`config.mk`:
```
export PLATFORM = asap7
export DESIGN_NAME = fwd_scoreboard
export DESIGN_NICKNAME = d
export VERILOG_FILES = /design/src/rtl/fwd_scoreboard.sv
export SDC_FILE = /design/constraint.sdc
export NUM_CORES = 1
export LEC_CHECK = 0
export ABC_AREA = 1
export BUFFER_PORTS_ARGS = -buffer_cell BUFx2_ASAP7_75t_R
export CORE_MARGIN = 1.2
export CORE_UTILIZATION = 33
export CORNER = TC
export CTS_CLUSTER_SIZE = 30
export DETAILED_ROUTE_END_ITERATION = 16
export HOLD_SLACK_MARGIN = 5.0
export PLACE_DENSITY = 0.66
export SKIP_CTS_REPAIR_TIMING = 1
export SLEW_MARGIN = 40
export SYNTH_ARGS = -nofsm -noshare
export SYNTH_HDL_FRONTEND = slang
export SYNTH_SLANG_ARGS = --single-unit
export TNS_END_PERCENT = 5
```
`constraint.sdc`:
```
# times in ps, capacitances in fF
create_clock -name clk -period 850 [get_ports clk]
set_input_delay 85 -clock clk [delete_from_list [all_inputs] [get_ports clk]]
set_output_delay 85 -clock clk [all_outputs]
set_load 0.5 [all_outputs]
```
`src/rtl/fwd_scoreboard.sv`:
```
// -----------------------------------------------------------------------------
// fwd_scoreboard
//
// Forwarding and hazard tracker placed beside the ID/EX boundary. It keeps a
// short shift pipeline of in-flight register writes, one slot per post-issue
// stage (slot 0 = EX ... slot NUM_STAGES-1 = WB). Each slot records the
// destination register and the first stage at which its result is on the
// stage_data bus. For every read port of the instruction being issued, the
// block picks the youngest matching producer and returns the bypass select and
// the bypassed operand. It raises a load-use style stall when that producer's
// result is not available yet. It also counts stall cycles, saturating at the
// maximum count.
//
// Ports
//   clk            rising-edge clock
//   rst_n          asynchronous active-low reset
//   id_valid       an instruction is presented for issue
//   id_we          the instruction writes a register
//   id_rd          destination register of the instruction
//   id_ready_stage first stage whose stage_data holds the result (ALU 0, load 1)
//   id_rs          source registers, port i at [i*REG_ADDR_W +: REG_ADDR_W]
//   id_rs_used     per-port "source actually read"
//   rf_data        register-file read data per port
//   stage_data     result bus of stage k at [k*DATA_W +: DATA_W]
//   ext_hold       global pipeline freeze; all slots keep their contents
//   flush          kill the instruction being issued (no stall, no push)
//   fwd_sel        per port: 0 = register file, k+1 = stage k
//   fwd_data       per-port selected operand
//   stall          issue must be held this cycle
//   stall_cycles   saturating count of stall cycles
// -----------------------------------------------------------------------------
module fwd_scoreboard #(
    parameter int  NUM_READ   = 2,
    parameter int  NUM_STAGES = 3,
    parameter int  REG_ADDR_W = 5,
    parameter int  DATA_W     = 32,
    localparam int SEL_W      = $clog2(NUM_STAGES + 1),
    localparam int RDY_W      = $clog2(NUM_STAGES)
) (
    input  logic                           clk,
    input  logic                           rst_n,
    input  logic                           id_valid,
    input  logic                           id_we,
    input  logic [REG_ADDR_W-1:0]          id_rd,
    input  logic [RDY_W-1:0]               id_ready_stage,
    input  logic [NUM_READ*REG_ADDR_W-1:0] id_rs,
    input  logic [NUM_READ-1:0]            id_rs_used,
    input  logic [NUM_READ*DATA_W-1:0]     rf_data,
    input  logic [NUM_STAGES*DATA_W-1:0]   stage_data,
    input  logic                           ext_hold,
    input  logic                           flush,
    output logic [NUM_READ*SEL_W-1:0]      fwd_sel,
    output logic [NUM_READ*DATA_W-1:0]     fwd_data,
    output logic                           stall,
    output logic [31:0]                    stall_cycles
);

    // In-flight producers: a valid bit plus payload (destination, ready stage).
    logic [NUM_STAGES-1:0]                 slot_valid;
    logic [NUM_STAGES-1:0][REG_ADDR_W-1:0] slot_rd;
    logic [NUM_STAGES-1:0][RDY_W-1:0]      slot_rdy;

    logic [NUM_READ-1:0] port_wait;
    logic                push;
    logic [31:0]         stall_cnt;

    // Bypass selection per read port.
    always_comb begin
        // NOTE: every output of this block gets a default before any condition,
        // so no path leaves a value unassigned and no latch is inferred.
        fwd_sel   = '0;
        fwd_data  = rf_data;
        port_wait = '0;
        for (int i = 0; i < NUM_READ; i++) begin
            // Walk from the oldest slot to the youngest so that the youngest
            // match is written last and wins; an older WAW value never shows.
            for (int k = NUM_STAGES - 1; k >= 0; k--) begin
                if (slot_valid[k] && id_rs_used[i] &&
                    (id_rs[i*REG_ADDR_W +: REG_ADDR_W] != '0) &&
                    (slot_rd[k] == id_rs[i*REG_ADDR_W +: REG_ADDR_W])) begin
                    fwd_sel[i*SEL_W +: SEL_W]    = SEL_W'(k + 1);
                    fwd_data[i*DATA_W +: DATA_W] = stage_data[k*DATA_W +: DATA_W];
                    port_wait[i]                 = (k < int'(slot_rdy[k]));
                end
            end
        end
    end

    // A flushed instruction never stalls and never enters the tracker.
    assign stall = id_valid && !flush && (|port_wait);
    assign push  = id_valid && id_we && (id_rd != '0) && !stall && !flush;

    // Valid bits: the only state that must clear on reset.
    always_ff @(posedge clk or negedge rst_n) begin
        if (!rst_n) begin
            slot_valid <= '0;
        end else if (!ext_hold) begin
            // NOTE: sequential state uses non-blocking assignments so every
            // slot samples its predecessor's pre-edge value in the shift.
            slot_valid <= {slot_valid[NUM_STAGES-2:0], push};
        end
    end

    // NOTE: payload registers are deliberately left out of reset; they are
    // only observed through a set valid bit, so clearing them buys nothing.
    always_ff @(posedge clk) begin
        if (!ext_hold) begin
            slot_rd  <= {slot_rd[NUM_STAGES-2:0], id_rd};
            slot_rdy <= {slot_rdy[NUM_STAGES-2:0], id_ready_stage};
        end
    end

    // Stall-cycle counter; a held pipeline does not accumulate stall cycles.
    always_ff @(posedge clk or negedge rst_n) begin
        if (!rst_n) begin
            stall_cnt <= '0;
        end else if (stall && !ext_hold && (stall_cnt != '1)) begin
            stall_cnt <= stall_cnt + 32'd1;
        end
    end

    assign stall_cycles = stall_cnt;

    // A result must become readable no later than WB.
    a_ready_stage_legal : assert property (
        @(posedge clk) disable iff (!rst_n)
        (id_valid && id_we) |-> (int'(id_ready_stage) < NUM_STAGES)
    );

endmodule

```
==> run summary, run 1 <==
The pin slew with the least headroom to its limit came out at 164 ps. The number of placed instances, taps included, is 1221. In this run the worst hold path is classified as in2async.

Yosys attributes the largest share of cell area to DFFASRHQNx1_ASAP7_75t_R 13%, AOI22x1_ASAP7_75t_R 12%, NOR2x1_ASAP7_75t_R 6.9%. For this run, the leading register cell type out of synthesis is DFFASRHQNx1_ASAP7_75t_R. In the synthesized netlist, the cells that appear most often are 105 x INVx1_ASAP7_75t_R, 87 x AOI22x1_ASAP7_75t_R, 81 x NOR2x1_ASAP7_75t_R, 53 x AO21x1_ASAP7_75t_R. For the worst setup path, the data required time is 765 ps. The leakage power of the design came out at 106 nW. The total CTS buffers came out at 5. The total routing usage reported by global routing came out at 8.46%.

The net count reported at finish came out at 1290. The number of port buffers came out at 285. Measured against its own limit, the worst slew margin works out to 48.9%. The pre-antenna-repair detailed-routing pass consisted of 4 iterations. Setup violations remaining at the end of the flow were counted as 0. Setup repair after global routing left no endpoint under its margin. The worst setup path is of the reg2out kind.

The count of antenna diodes in the layout came out at 0. The cell sitting at the root of the clock tree is a BUFx4_ASAP7_75t_R. For this run, asynchronously set or reset flops after synthesis account for 62.5%. A synthesized cell averages 0.125 um^2. The via count of the first global-routing pass is 7882. Detailed routing inserted a total of 8657 vias. The pin count of the biggest net entering global routing is 36. The area share of the leading cell type in the synthesized netlist came out at 13.0%. The final clock skew came out at 6.59 ps. The sequential element share of the synthesized area is 19.0%. The final routed DRC violation total is 0. The final layout contains routed wiring with a total length of 2910 um. The finished cells cover 125 um^2. Cells with a size suffix above 1 make up 45.5% of the layout. The arrival time of data at the critical path endpoint came out at 461 ps. The M2 capacity usage during global routing is 19.5%. The minimum clock period after layout is 546 ps. Clock-pin slew was measured on the worst setup and hold paths at 33 ps.

The M4 demand-to-capacity share in global routing is 3.18%. The estimated wirelength of the detail-placed design came out at 2340 um. The layer carrying the most global-route usage is M2. The largest total area in the synthesized netlist belongs to DFFASRHQNx1_ASAP7_75t_R.

The maximum fanout along the worst path came out at 34. The total overflow reported by the global router is 0. The clock insertion delay at the later pin of the skew report is 64 ps.

The buffer levels on the longest clock path is 2. Measured along the y axis, the die boundary spans 20.0 um. The initial utilization of the core area, before any placement, comes to 33.8%. The boundary pin count is 286. The post-synthesis sequential element count is 56. The routed length per instance came out at 2.36 um.

The final count of hold timing violations came out at 0. The M3 capacity usage during global routing is 16.0%. By instance count, the leading cell after synthesis is INVx1_ASAP7_75t_R. The reported max-cap violation count came out at 0. The worst-case IR drop observed on VDD is 0.769 mV. At the end of routability-driven placement, the weighted congestion stood at 0.625. The area of the core came out at 302 um^2.

TritonCTS built the clock tree. The power per cell area came out at 1520 mW/mm^2. The count of nets left with antenna violations once routing finished came out at 0. The worst setup path is captured at a primary output.

The die is 20.0 um wide. The die covers 400 um^2. The gate count after technology mapping came out at 818. The H-tree depth is 2. The top achievable clock speed is 1830 MHz.

The cell area after placement came out at 124 um^2. The area added between synthesis and finish came out at 22.9%. Counting distinct cell types in the post-synthesis netlist gives 39. The first global-routing pass estimated 4380 um of wire.

The standard-cell row count is 64. In this run, the number of DRC markers left after iteration 0 of detailed routing was 174. The finished layout holds 1234 standard cells, fillers aside. After layout, the worst path uses 64.2% of the clock period. The final worst hold slack came out at 21.0 ps.

The total clock sinks is 56. The number of vias per cell after detailed routing is 7.02. The final-layout setup total negative slack came out at 0 ps. The worst setup path is launched from a flip-flop. Overall power consumption after layout is estimated at 0.000191 W. The synthesized netlist occupies a cell area of 102 um^2.

The total count of max-transition violations in the final report is 0. The count of synthesis-stage warnings from yosys is 1. The run finished with clean final reports.
==> report_power, final <==
| group | internal, W | total (W) | switching [W] |
|---|---|---|---|
| sequential | 0.0000599 | 0.0000661 | 0.00000612 |
| combinational | 0.0000418 | 0.0000814 | 0.0000395 |
| clock | 0.0000160 | 0.0000432 | 0.0000272 |
| total | 0.000118 | 0.000191 | 0.0000728 |
==> per-layer routing <==
metal  share of wire (%)  wire length, um
M6                     0                0
M2                    38             1110
M4                    14              399
M3                    44             1280
M5                   4.2              123
M7                     0                0
==> through the flow <==
| step | util [%] | setup slack [ps] |
|---|---|---|
| after floorplan | - | 448 |
| after global placement | 40.6 | 271 |
| after CTS | 41.2 | 226 |
| after global routing | 41.5 | 282 |
| after detailed placement | 40.9 | 272 |
| final | 41.5 | 304 |
==> final cells by class <==
| class | count | area (um^2) |
|---|---|---|
| clock buffer | 6 | 0.685 |
| clock inverter | 2 | 0.175 |
| fill | 1555 | 177 |
| inverter | 116 | 5.34 |
| multi-input combinational | 588 | 71.2 |
| sequential | 56 | 19.4 |
| tap | 128 | 3.73 |
| tie | 35 | 1.53 |
| timing repair buffer | 303 | 23.4 |
==> final timing paths <==
path | from | end | slack (ps) | cells past startpoint
worst max-delay path | slot_rd[9] | fwd_data[34] | 304 | 11
worst min-delay path | rst_n | stall_cycles[6] | 21 | 2
worst max register to register | slot_rd[9] | stall_cycles[19] | 346 | 12
worst min register to register | slot_rdy[2] | slot_rdy[4] | 50 | 1
max in group asynchronous | rst_n | slot_valid[0] | 745 | 4
min in group clk | id_ready_stage[0] | slot_rdy[0] | 39 | 2
==> flip-flops by register name, indices dropped and copies added (netlist names) <==
signal,cells
stall_cycles,32
slot_rd,15
slot_rdy,6
slot_valid,3
==> cells in the final DEF (no fill, tap or decap), types with 2 or more instances in the layout <==
master	Yosys	layout
NOR2x2_ASAP7_75t_R	5	5
AO22x1_ASAP7_75t_R	5	5
INVx3_ASAP7_75t_R	1	2
NAND3x1_ASAP7_75t_R	43	43
NAND2x2_ASAP7_75t_R	36	36
DFFHQNx1_ASAP7_75t_R	21	21
BUFx3_ASAP7_75t_R	9	7
OAI21x1_ASAP7_75t_R	36	36
XOR2x2_ASAP7_75t_R	42	42
AO21x1_ASAP7_75t_R	53	52
NAND2x1_ASAP7_75t_R	43	43
NOR2x1_ASAP7_75t_R	81	81
AND2x2_ASAP7_75t_R	24	24
INVx5_ASAP7_75t_R	1	2
AND4x1_ASAP7_75t_R	4	4
AOI22x1_ASAP7_75t_R	87	87
TIEHIx1_ASAP7_75t_R	1	35
AOI21x1_ASAP7_75t_R	35	35
INVx2_ASAP7_75t_R	8	9
DFFASRHQNx1_ASAP7_75t_R	35	35
BUFx10_ASAP7_75t_R	0	2
OA21x2_ASAP7_75t_R	31	31
INVx1_ASAP7_75t_R	105	104
NOR3x2_ASAP7_75t_R	2	2
BUFx2_ASAP7_75t_R	29	286
NOR3x1_ASAP7_75t_R	6	6
BUFx4_ASAP7_75t_R	2	5
OR2x2_ASAP7_75t_R	5	5
OA22x2_ASAP7_75t_R	21	21
XNOR2x2_ASAP7_75t_R	10	10
AND3x1_ASAP7_75t_R	14	14
BUFx12_ASAP7_75t_R	0	3
BUFx6f_ASAP7_75t_R	7	3
==> kinds of logic (layout without fill, tap and decap cells) <==
kind of cell | Yosys count | count (layout) | synth area share, %
xor+xnor | 52 | 52 | 8.17
compound gates | 270 | 270 | 32.2
buf+inv | 173 | 427 | 11.3
flops | 56 | 56 | 19.0
other cells | 1 | 35 | 0.0428
simple gates | 266 | 266 | 29.4
==> critical path, stage by stage (launching register included) <==
cell                  delay [ps]
DFFHQNx1_ASAP7_75t_R          75
INVx1_ASAP7_75t_R             25
NAND2x1_ASAP7_75t_R           14
NAND3x1_ASAP7_75t_R           23
NOR2x2_ASAP7_75t_R            19
NAND2x2_ASAP7_75t_R           27
INVx4_ASAP7_75t_R             43
NOR2x1_ASAP7_75t_R            19
BUFx3_ASAP7_75t_R             56
AOI22x1_ASAP7_75t_R           24
AOI22x1_ASAP7_75t_R           22
BUFx2_ASAP7_75t_R             26
No activity file was read; power rests on OpenSTA's default activity.
==> run 2, diff against run 1 <==
--- a/config.mk
+++ b/config.mk
@@ -13,7 +13,7 @@
 export CTS_CLUSTER_SIZE = 30
 export DETAILED_ROUTE_END_ITERATION = 16
 export HOLD_SLACK_MARGIN = 5.0
-export PLACE_DENSITY = 0.66
+export PLACE_DENSITY = 0.68
 export SKIP_CTS_REPAIR_TIMING = 1
 export SLEW_MARGIN = 40
 export SYNTH_ARGS = -nofsm -noshare
==> constraint.sdc (replaced) <==
# times in ps, capacitances in fF
create_clock -name clk -period 465 [get_ports clk]
set_input_delay 46.5 -clock clk [delete_from_list [all_inputs] [get_ports clk]]
set_output_delay 46.5 -clock clk [all_outputs]
set_load 0.5 [all_outputs]
==> run 2 against run 1 <==
Compared with the run above:
- via count increased by 0.47%
- largest power group unchanged
- final cell count increased by 0.65%
- design area increased by 0.16%
- setup slack got worse by 290 ps
- critical endpoint is now fwd_data[2]
- non-clock buffer count increased by 8
==> run summary, run 2 (same netlist as run 1, synthesis figures left out) <==
Setup repair after global routing missed its margin: no (unchanged). The type of element launching the critical path was a flip-flop (unchanged). The buffer levels on the longest clock path is 2 (unchanged). The total CTS buffers is 5 (unchanged). The estimated wirelength of the detail-placed design was 2360 um (was 2340 um).

The area of the core came out at 302 um^2 (unchanged). The classification of the worst-slack hold path is in2async (unchanged). The global placement routability congestion was 0.628 (was 0.625). Most frequent cells in the layout: 292 x BUFx2_ASAP7_75t_R, 106 x INVx1_ASAP7_75t_R, 87 x AOI22x1_ASAP7_75t_R (was 286 x BUFx2_ASAP7_75t_R, 104 x INVx1_ASAP7_75t_R, 87 x AOI22x1_ASAP7_75t_R). The net count reported at finish is 1298 (was 1290).

The initial core utilization came out at 33.8% (unchanged). The violation count after the first detailed-route iteration came out at 108 (was 174). The number of vias per cell after detailed routing came out at 7.00 (was 7.02).

The total overflow reported by the global router came to 0 (unchanged). The endpoint type of the worst setup path was a primary output (unchanged). The classification of the worst setup path was reg2out (unchanged). The area added between synthesis and finish came out at 23.1% (was 22.9%). The routed length on M4 came out at 403 um (was 399 um). The overall via count from detail_route is 8698 (was 8657). The number of buffers and inverters on the critical path is 3 (was 4). The number of port buffers was 285 (unchanged). The power per cell area was 2700 mW/mm^2 (was 1520 mW/mm^2). The largest delay contributor family on the critical path was buffers and inverters (unchanged). The global-route wire length before repair came out at 4470 um (was 4380 um).

The total clock sinks is 56 (unchanged). The final setup violation count is 0 (unchanged). The x dimension of the die came out at 20.0 um (unchanged). The maximum fanout along the worst path is 27 (was 34). The count of placed standard cells in the final layout, fillers left out is 1242 (was 1234). The pin count of the biggest net entering global routing is 36 (unchanged). The post-route antenna net violation count came out at 0 (unchanged).

The most frequent standard cell in the layout excluding fill and tap cells is BUFx2_ASAP7_75t_R (unchanged). The flip-flop count of the largest register, all copies and words added was 32 (unchanged). The clock insertion delay at the later pin of the skew report came out at 61 ps (was 64 ps). The count of antenna diodes in the layout came to 0 (unchanged).

The total count of max-transition violations in the final report is 0 (unchanged). Worst-path cell chain: XOR2x2 > NAND2x1 > NOR2x1 > NAND3x1 > INVx4 > BUFx10 > AOI21x1 > AOI22x1 > BUFx2 (was INVx1 > NAND2x1 > NAND3x1 > NOR2x2 > NAND2x2 > INVx4 > NOR2x1 > BUFx3 > AOI22x1 > AOI22x1 > BUFx2). The final routed DRC violation total is 0 (unchanged). The peak per-stage delay on the critical path is 82 ps (was 75 ps). The wire length on M3 came out at 1310 um (was 1280 um). The iteration count of the initial detailed-routing pass is 4 (unchanged). The TritonCTS clock tree is built (unchanged). Result of the run: finished, final reports clean (unchanged).

The standard-cell row count is 64 (unchanged). The pin slew with the least headroom to its limit was 164 ps (about the same). The minimum clock period after layout is 455 ps.

The top achievable clock speed came out at 2200 MHz. The leakage power of the design is 107 nW (was 106 nW). The total routed wire length on the M2 layer came out at 1110 um (about the same).

The area of the die was 400 um^2 (unchanged). The peak supply drop is 1.46 mV (was 0.769 mV). The reported max-cap violation count came out at 0 (unchanged). The via count of the first global-routing pass came out at 7921 (was 7882). The total routing usage reported by global routing came out at 8.60% (was 8.46%). The detailed-route wire length is 2940 um (was 2910 um). The share of the clock period used by the worst path came out at 97.9%. The final clock skew is 3.97 ps (was 6.59 ps).

The fraction of final layout cells sized beyond drive strength 1 is 46.0% (was 45.5%). The boundary pin count is 286 (unchanged). The routed length per instance was 2.37 um (was 2.36 um). The height of the die came out at 20.0 um (unchanged). The total placed cells including tap cells is 1223 (was 1221). The CTS root buffer is BUFx4_ASAP7_75t_R (unchanged). The final count of hold timing violations came out at 0 (unchanged).

The required time of the critical path came out at 419 ps (was 765 ps). The critical-path cell with the highest stage delay is DFFHQNx2_ASAP7_75t_R (was DFFHQNx1_ASAP7_75t_R). The relative max-transition margin is 48.7% (was 48.9%). The final standard cell utilization of the core came out at 41.6% (was 41.5%). The highest metal layer used by the detailed router is M5 (unchanged).

The register clock-pin slew on the reported worst setup and hold paths was 30 ps (was 33 ps). The arrival time of data at the critical path endpoint is 409 ps (was 461 ps). The H-tree depth came out at 2 (unchanged). The final-layout setup total negative slack is 0 ps (unchanged).
run 2: worst paths after layout:
check / start / to / slack (ps) / cells after the start
hold reg to reg: slot_rdy[2] / slot_rdy[4] / 49 / 1
hold / removal: rst_n / stall_cycles[5] / 9 / 1
min in group clk: id_ready_stage[0] / slot_rdy[0] / 19 / 3
max in group asynchronous: rst_n / stall_cycles[0] / 419 / 1
setup / recovery: slot_rd[2] / fwd_data[2] / 10 / 9
setup reg to reg: stall_cycles[0] / stall_cycles[21] / 73 / 10
run 2: power by group:
group / switching [W] / internal (W) / leakage [nW] / total, W
Combinational: 0.0000727 / 0.0000758 / 96.2 / 0.000149
Sequential: 0.0000107 / 0.000110 / 9.89 / 0.000121
Clock: 0.0000450 / 0.0000244 / 0.784 / 0.0000694
run 2: layout make-up:
type,instances,area (um^2)
clock buffer,6,0.627
clock inverter,2,0.0875
fill,1550,177
inverter,116,5.41
multi-input combinational,588,71.2
sequential,56,19.4
tap,128,3.73
tie,35,1.53
timing repair buffer,311,23.6
run 2: per-stage QoR:
step / setup WS, ps / total power, W / hold slack (ps) / cell area (um^2)
floorplan: 130 / 0.000220 / 25.3 / 104
global placement: 70.3 / 0.000270 / 52.2 / 124
detailed placement: 68.9 / 0.000271 / 52.5 / 124
CTS: 1.07 / 0.000338 / 0.763 / 124
global route: 0.220 / 0.000352 / 9.60 / 126
finish: 9.65 / 0.000339 / 8.90 / 126
run 2: routing by layer:
metal	GRT usage, %	vias to the layer above
M7	0	-
M6	0	0
M5	2.41	0
M4	3.10	84
M3	16.2	672
M2	20.1	4648
M1	-	3294
==> run 3, diff against run 2 <==
--- a/config.mk
+++ b/config.mk
@@ -14,6 +14,7 @@
 export DETAILED_ROUTE_END_ITERATION = 16
 export HOLD_SLACK_MARGIN = 5.0
 export PLACE_DENSITY = 0.68
+export REMOVE_ABC_BUFFERS = 1
 export SKIP_CTS_REPAIR_TIMING = 1
 export SLEW_MARGIN = 40
 export SYNTH_ARGS = -nofsm -noshare
==> run 3 against run 2 <==
Compared with the run above:
- first-iteration DRC count is 71% higher
- final cell count stayed put
- die area stayed put
- hold slack worse by 2.4 ps
- maximum frequency is 0.13% higher
- utilization hardly changed
- critical path depth is 1 higher
- sequential power hardly changed
- critical path type unchanged
- critical endpoint is now fwd_data[38]
- largest cell class unchanged
- highest routed layer is now M6
==> run summary, run 3 (same netlist as run 1, synthesis figures left out) <==
Result of the run: finished, final reports clean (unchanged). The type of element launching the critical path is a flip-flop (unchanged). The slack of the worst reg-to-reg path was 66 ps (was 73 ps). The final count of hold timing violations was 0 (unchanged).

The total placed cells including tap cells is 1225 (was 1223). The routed length per instance is 2.44 um (was 2.37 um). The classification of the worst-slack hold path is in2async (unchanged). The CTS root buffer is BUFx4_ASAP7_75t_R (unchanged). The minimum clock period after layout is 455 ps (about the same). The peak supply drop is 1.18 mV (was 1.46 mV). The violation count after the first detailed-route iteration is 185 (was 108). The number of port buffers came out at 285 (unchanged). The share of the clock period used by the worst path came out at 97.8% (was 97.9%). The cell depth of the worst flop-to-flop path is 11 (was 10).

The leakage power of the design is 106 nW (was 107 nW). The highest metal layer used by the detailed router is M6 (was M5). The worst slack at placement came out at 64.7 ps (was 68.9 ps). The register clock-pin slew on the reported worst setup and hold paths is 31 ps (was 30 ps). The pin slew with the least headroom to its limit is 162 ps (was 164 ps).

The power per cell area is 2760 mW/mm^2 (was 2700 mW/mm^2). The TritonCTS clock tree is built (unchanged). The global-route wire length before repair was 4600 um (was 4470 um).

The estimated wirelength of the detail-placed design was 2420 um (was 2360 um). The total routed wire length on the M2 layer came out at 1130 um (was 1110 um). The standard-cell row count came out at 64 (unchanged).

The end point of the critical path is fwd_data[38] (was fwd_data[2]). The fraction of final layout cells sized beyond drive strength 1 came out at 46.3% (was 46.0%). The area of the die is 400 um^2 (unchanged). The final setup slack of the worst path came out at 10.2 ps (was 9.65 ps). The final routed DRC violation total is 0 (unchanged). The number of vias per cell after detailed routing is 7.12 (was 7.00). The launch point of the worst path is slot_rd[9] (was slot_rd[2]). The net count reported at finish is 1298 (unchanged).

The area of the core came out at 302 um^2 (unchanged). Setup repair after global routing missed its margin: no (unchanged). The via count of the first global-routing pass is 8138 (was 7921).

The total routing usage reported by global routing is 8.91% (was 8.60%). The pin count of the biggest net entering global routing is 36 (unchanged). The classification of the worst setup path is reg2out (unchanged).

The relative max-transition margin was 49.3% (was 48.7%). The total clock sinks is 56 (unchanged). The combinational group share of total power came out at 43.1% (was 43.9%). The reported max-cap violation count came out at 0 (unchanged). The total CTS buffers was 5 (unchanged). The power share of the sequential group came out at 34.8% (was 35.6%). The final setup violation count is 0 (unchanged).

The count of antenna diodes in the layout came out at 0 (unchanged). The total non-filler cell area in the finished layout came to 126 um^2 (about the same). The cell area after placement came out at 124 um^2 (about the same). The total count of max-transition violations in the final report was 0 (unchanged). The post-route antenna net violation count is 0 (unchanged). The clock insertion delay at the later pin of the skew report is 61 ps (about the same).

The global placement routability congestion came out at 0.639 (was 0.628). The area added between synthesis and finish came out at 23.1% (about the same). The required time of the critical path came out at 419 ps (about the same). The flip-flop count of the largest register, all copies and words added came to 32 (unchanged). The final-layout setup total negative slack came out at 0 ps (unchanged).

The final clock skew came out at 4.00 ps (was 3.97 ps). The endpoint type of the worst setup path is a primary output (unchanged). The overall via count from detail_route came out at 8844 (was 8698).

The detailed-route wire length is 3030 um (was 2940 um). The count of placed standard cells in the final layout, fillers left out is 1242 (unchanged). The switching part of the total power is 37.5% (was 37.9%).

The reg-to-reg critical path endpoint is stall_cycles[15] (was stall_cycles[21]). The height of the die came out at 20.0 um (unchanged). The share of power burned in the clock network came out at 22.1% (was 20.5%). The routed length on M4 is 421 um (was 403 um). The total overflow reported by the global router is 0 (unchanged). The H-tree depth is 2 (unchanged). The iteration count of the initial detailed-routing pass came out at 4 (unchanged). The net switching power was 0.000130 W (was 0.000128 W). The number of filler instances in the final layout came out at 1569 (was 1550).

The boundary pin count was 286 (unchanged). The wire length on M3 came out at 1330 um (was 1310 um). The x dimension of the die is 20.0 um (unchanged). The most frequent standard cell in the layout excluding fill and tap cells is BUFx2_ASAP7_75t_R (unchanged). The top achievable clock speed came out at 2200 MHz (about the same). The initial core utilization came out at 33.8% (unchanged). Most frequent cells in the layout: 294 x BUFx2_ASAP7_75t_R, 105 x INVx1_ASAP7_75t_R, 87 x AOI22x1_ASAP7_75t_R (was 292 x BUFx2_ASAP7_75t_R, 106 x INVx1_ASAP7_75t_R, 87 x AOI22x1_ASAP7_75t_R). The arrival time of data at the critical path endpoint is 408 ps (was 409 ps).

The buffer levels on the longest clock path is 2 (unchanged). The maximum fanout along the worst path is 31 (was 27). The internal portion of total power was 0.000217 W (was 0.000210 W). The worst flop-to-flop path startpoint is slot_rd[2] (was stall_cycles[0]).
run 3: cell count changes in the layout (fill, tap and decap cells not counted), sizes merged:
cell	delta
INV	-2
BUF	+2
run 3: worst min path at each step:
stage / startpoint / end / slack (ps) / depth (start not counted)
floorplan: rst_n / slot_valid[0] / 25 / 0
global placement: slot_rdy[2] / slot_rdy[4] / 52 / 1
detailed placement: slot_rdy[2] / slot_rdy[4] / 52 / 1
CTS: id_ready_stage[1] / slot_rdy[1] / 1 / 2
global route: rst_n / stall_cycles[5] / 9 / 1
finish: rst_n / stall_cycles[5] / 7 / 1
run 3: layout make-up:
cell class	count	area [um^2]	area share [%]
tie	35	1.53	1.22
timing repair buffer	311	23.4	18.6
clock buffer	8	0.831	0.661
inverter	116	5.35	4.26
tap	128	3.73	2.97
sequential	56	19.4	15.5
multi-input combinational	588	71.3	56.8
run 3: layer usage:
layer | track usage [%] | up-vias
M7 | 0 | -
M6 | 0 | 0
M5 | 2.99 | 2
M4 | 3.36 | 116
M3 | 16.6 | 699
M2 | 20.6 | 4733
M1 | - | 3294
run 3: power by group through the flow:
stage	clock network (W)	registers, W	logic, W
detailed placement	0	0.000125	0.000147
CTS	0.0000785	0.000121	0.000147
global placement	0	0.000125	0.000146
global route	0.0000817	0.000122	0.000157
finish	0.0000769	0.000121	0.000149
floorplan	0	0.000123	0.0000881
run 3: worst max-delay path, cell delays in order, from the launching register on:
cell and delay [ps]:
DFFHQNx1_ASAP7_75t_R 73, INVx1_ASAP7_75t_R 24, NAND2x1_ASAP7_75t_R 14, NAND3x1_ASAP7_75t_R 24, NOR2x2_ASAP7_75t_R 20, NAND2x2_ASAP7_75t_R 27
INVx4_ASAP7_75t_R 16, BUFx6f_ASAP7_75t_R 26, AO21x1_ASAP7_75t_R 43, OA22x2_ASAP7_75t_R 26, BUFx2_ASAP7_75t_R 19
run 3: through the flow:
stage          power, W  util (%)  hold slack (ps)
2_1_floorplan  0.000211         -             25.3
3_3_place_gp   0.000271      41.0             51.9
3_5_place_dp   0.000272      41.0             52.2
4_1_cts        0.000347      41.2             1.34
5_1_grt        0.000360      41.6             9.35
6_report       0.000347      41.6             6.51
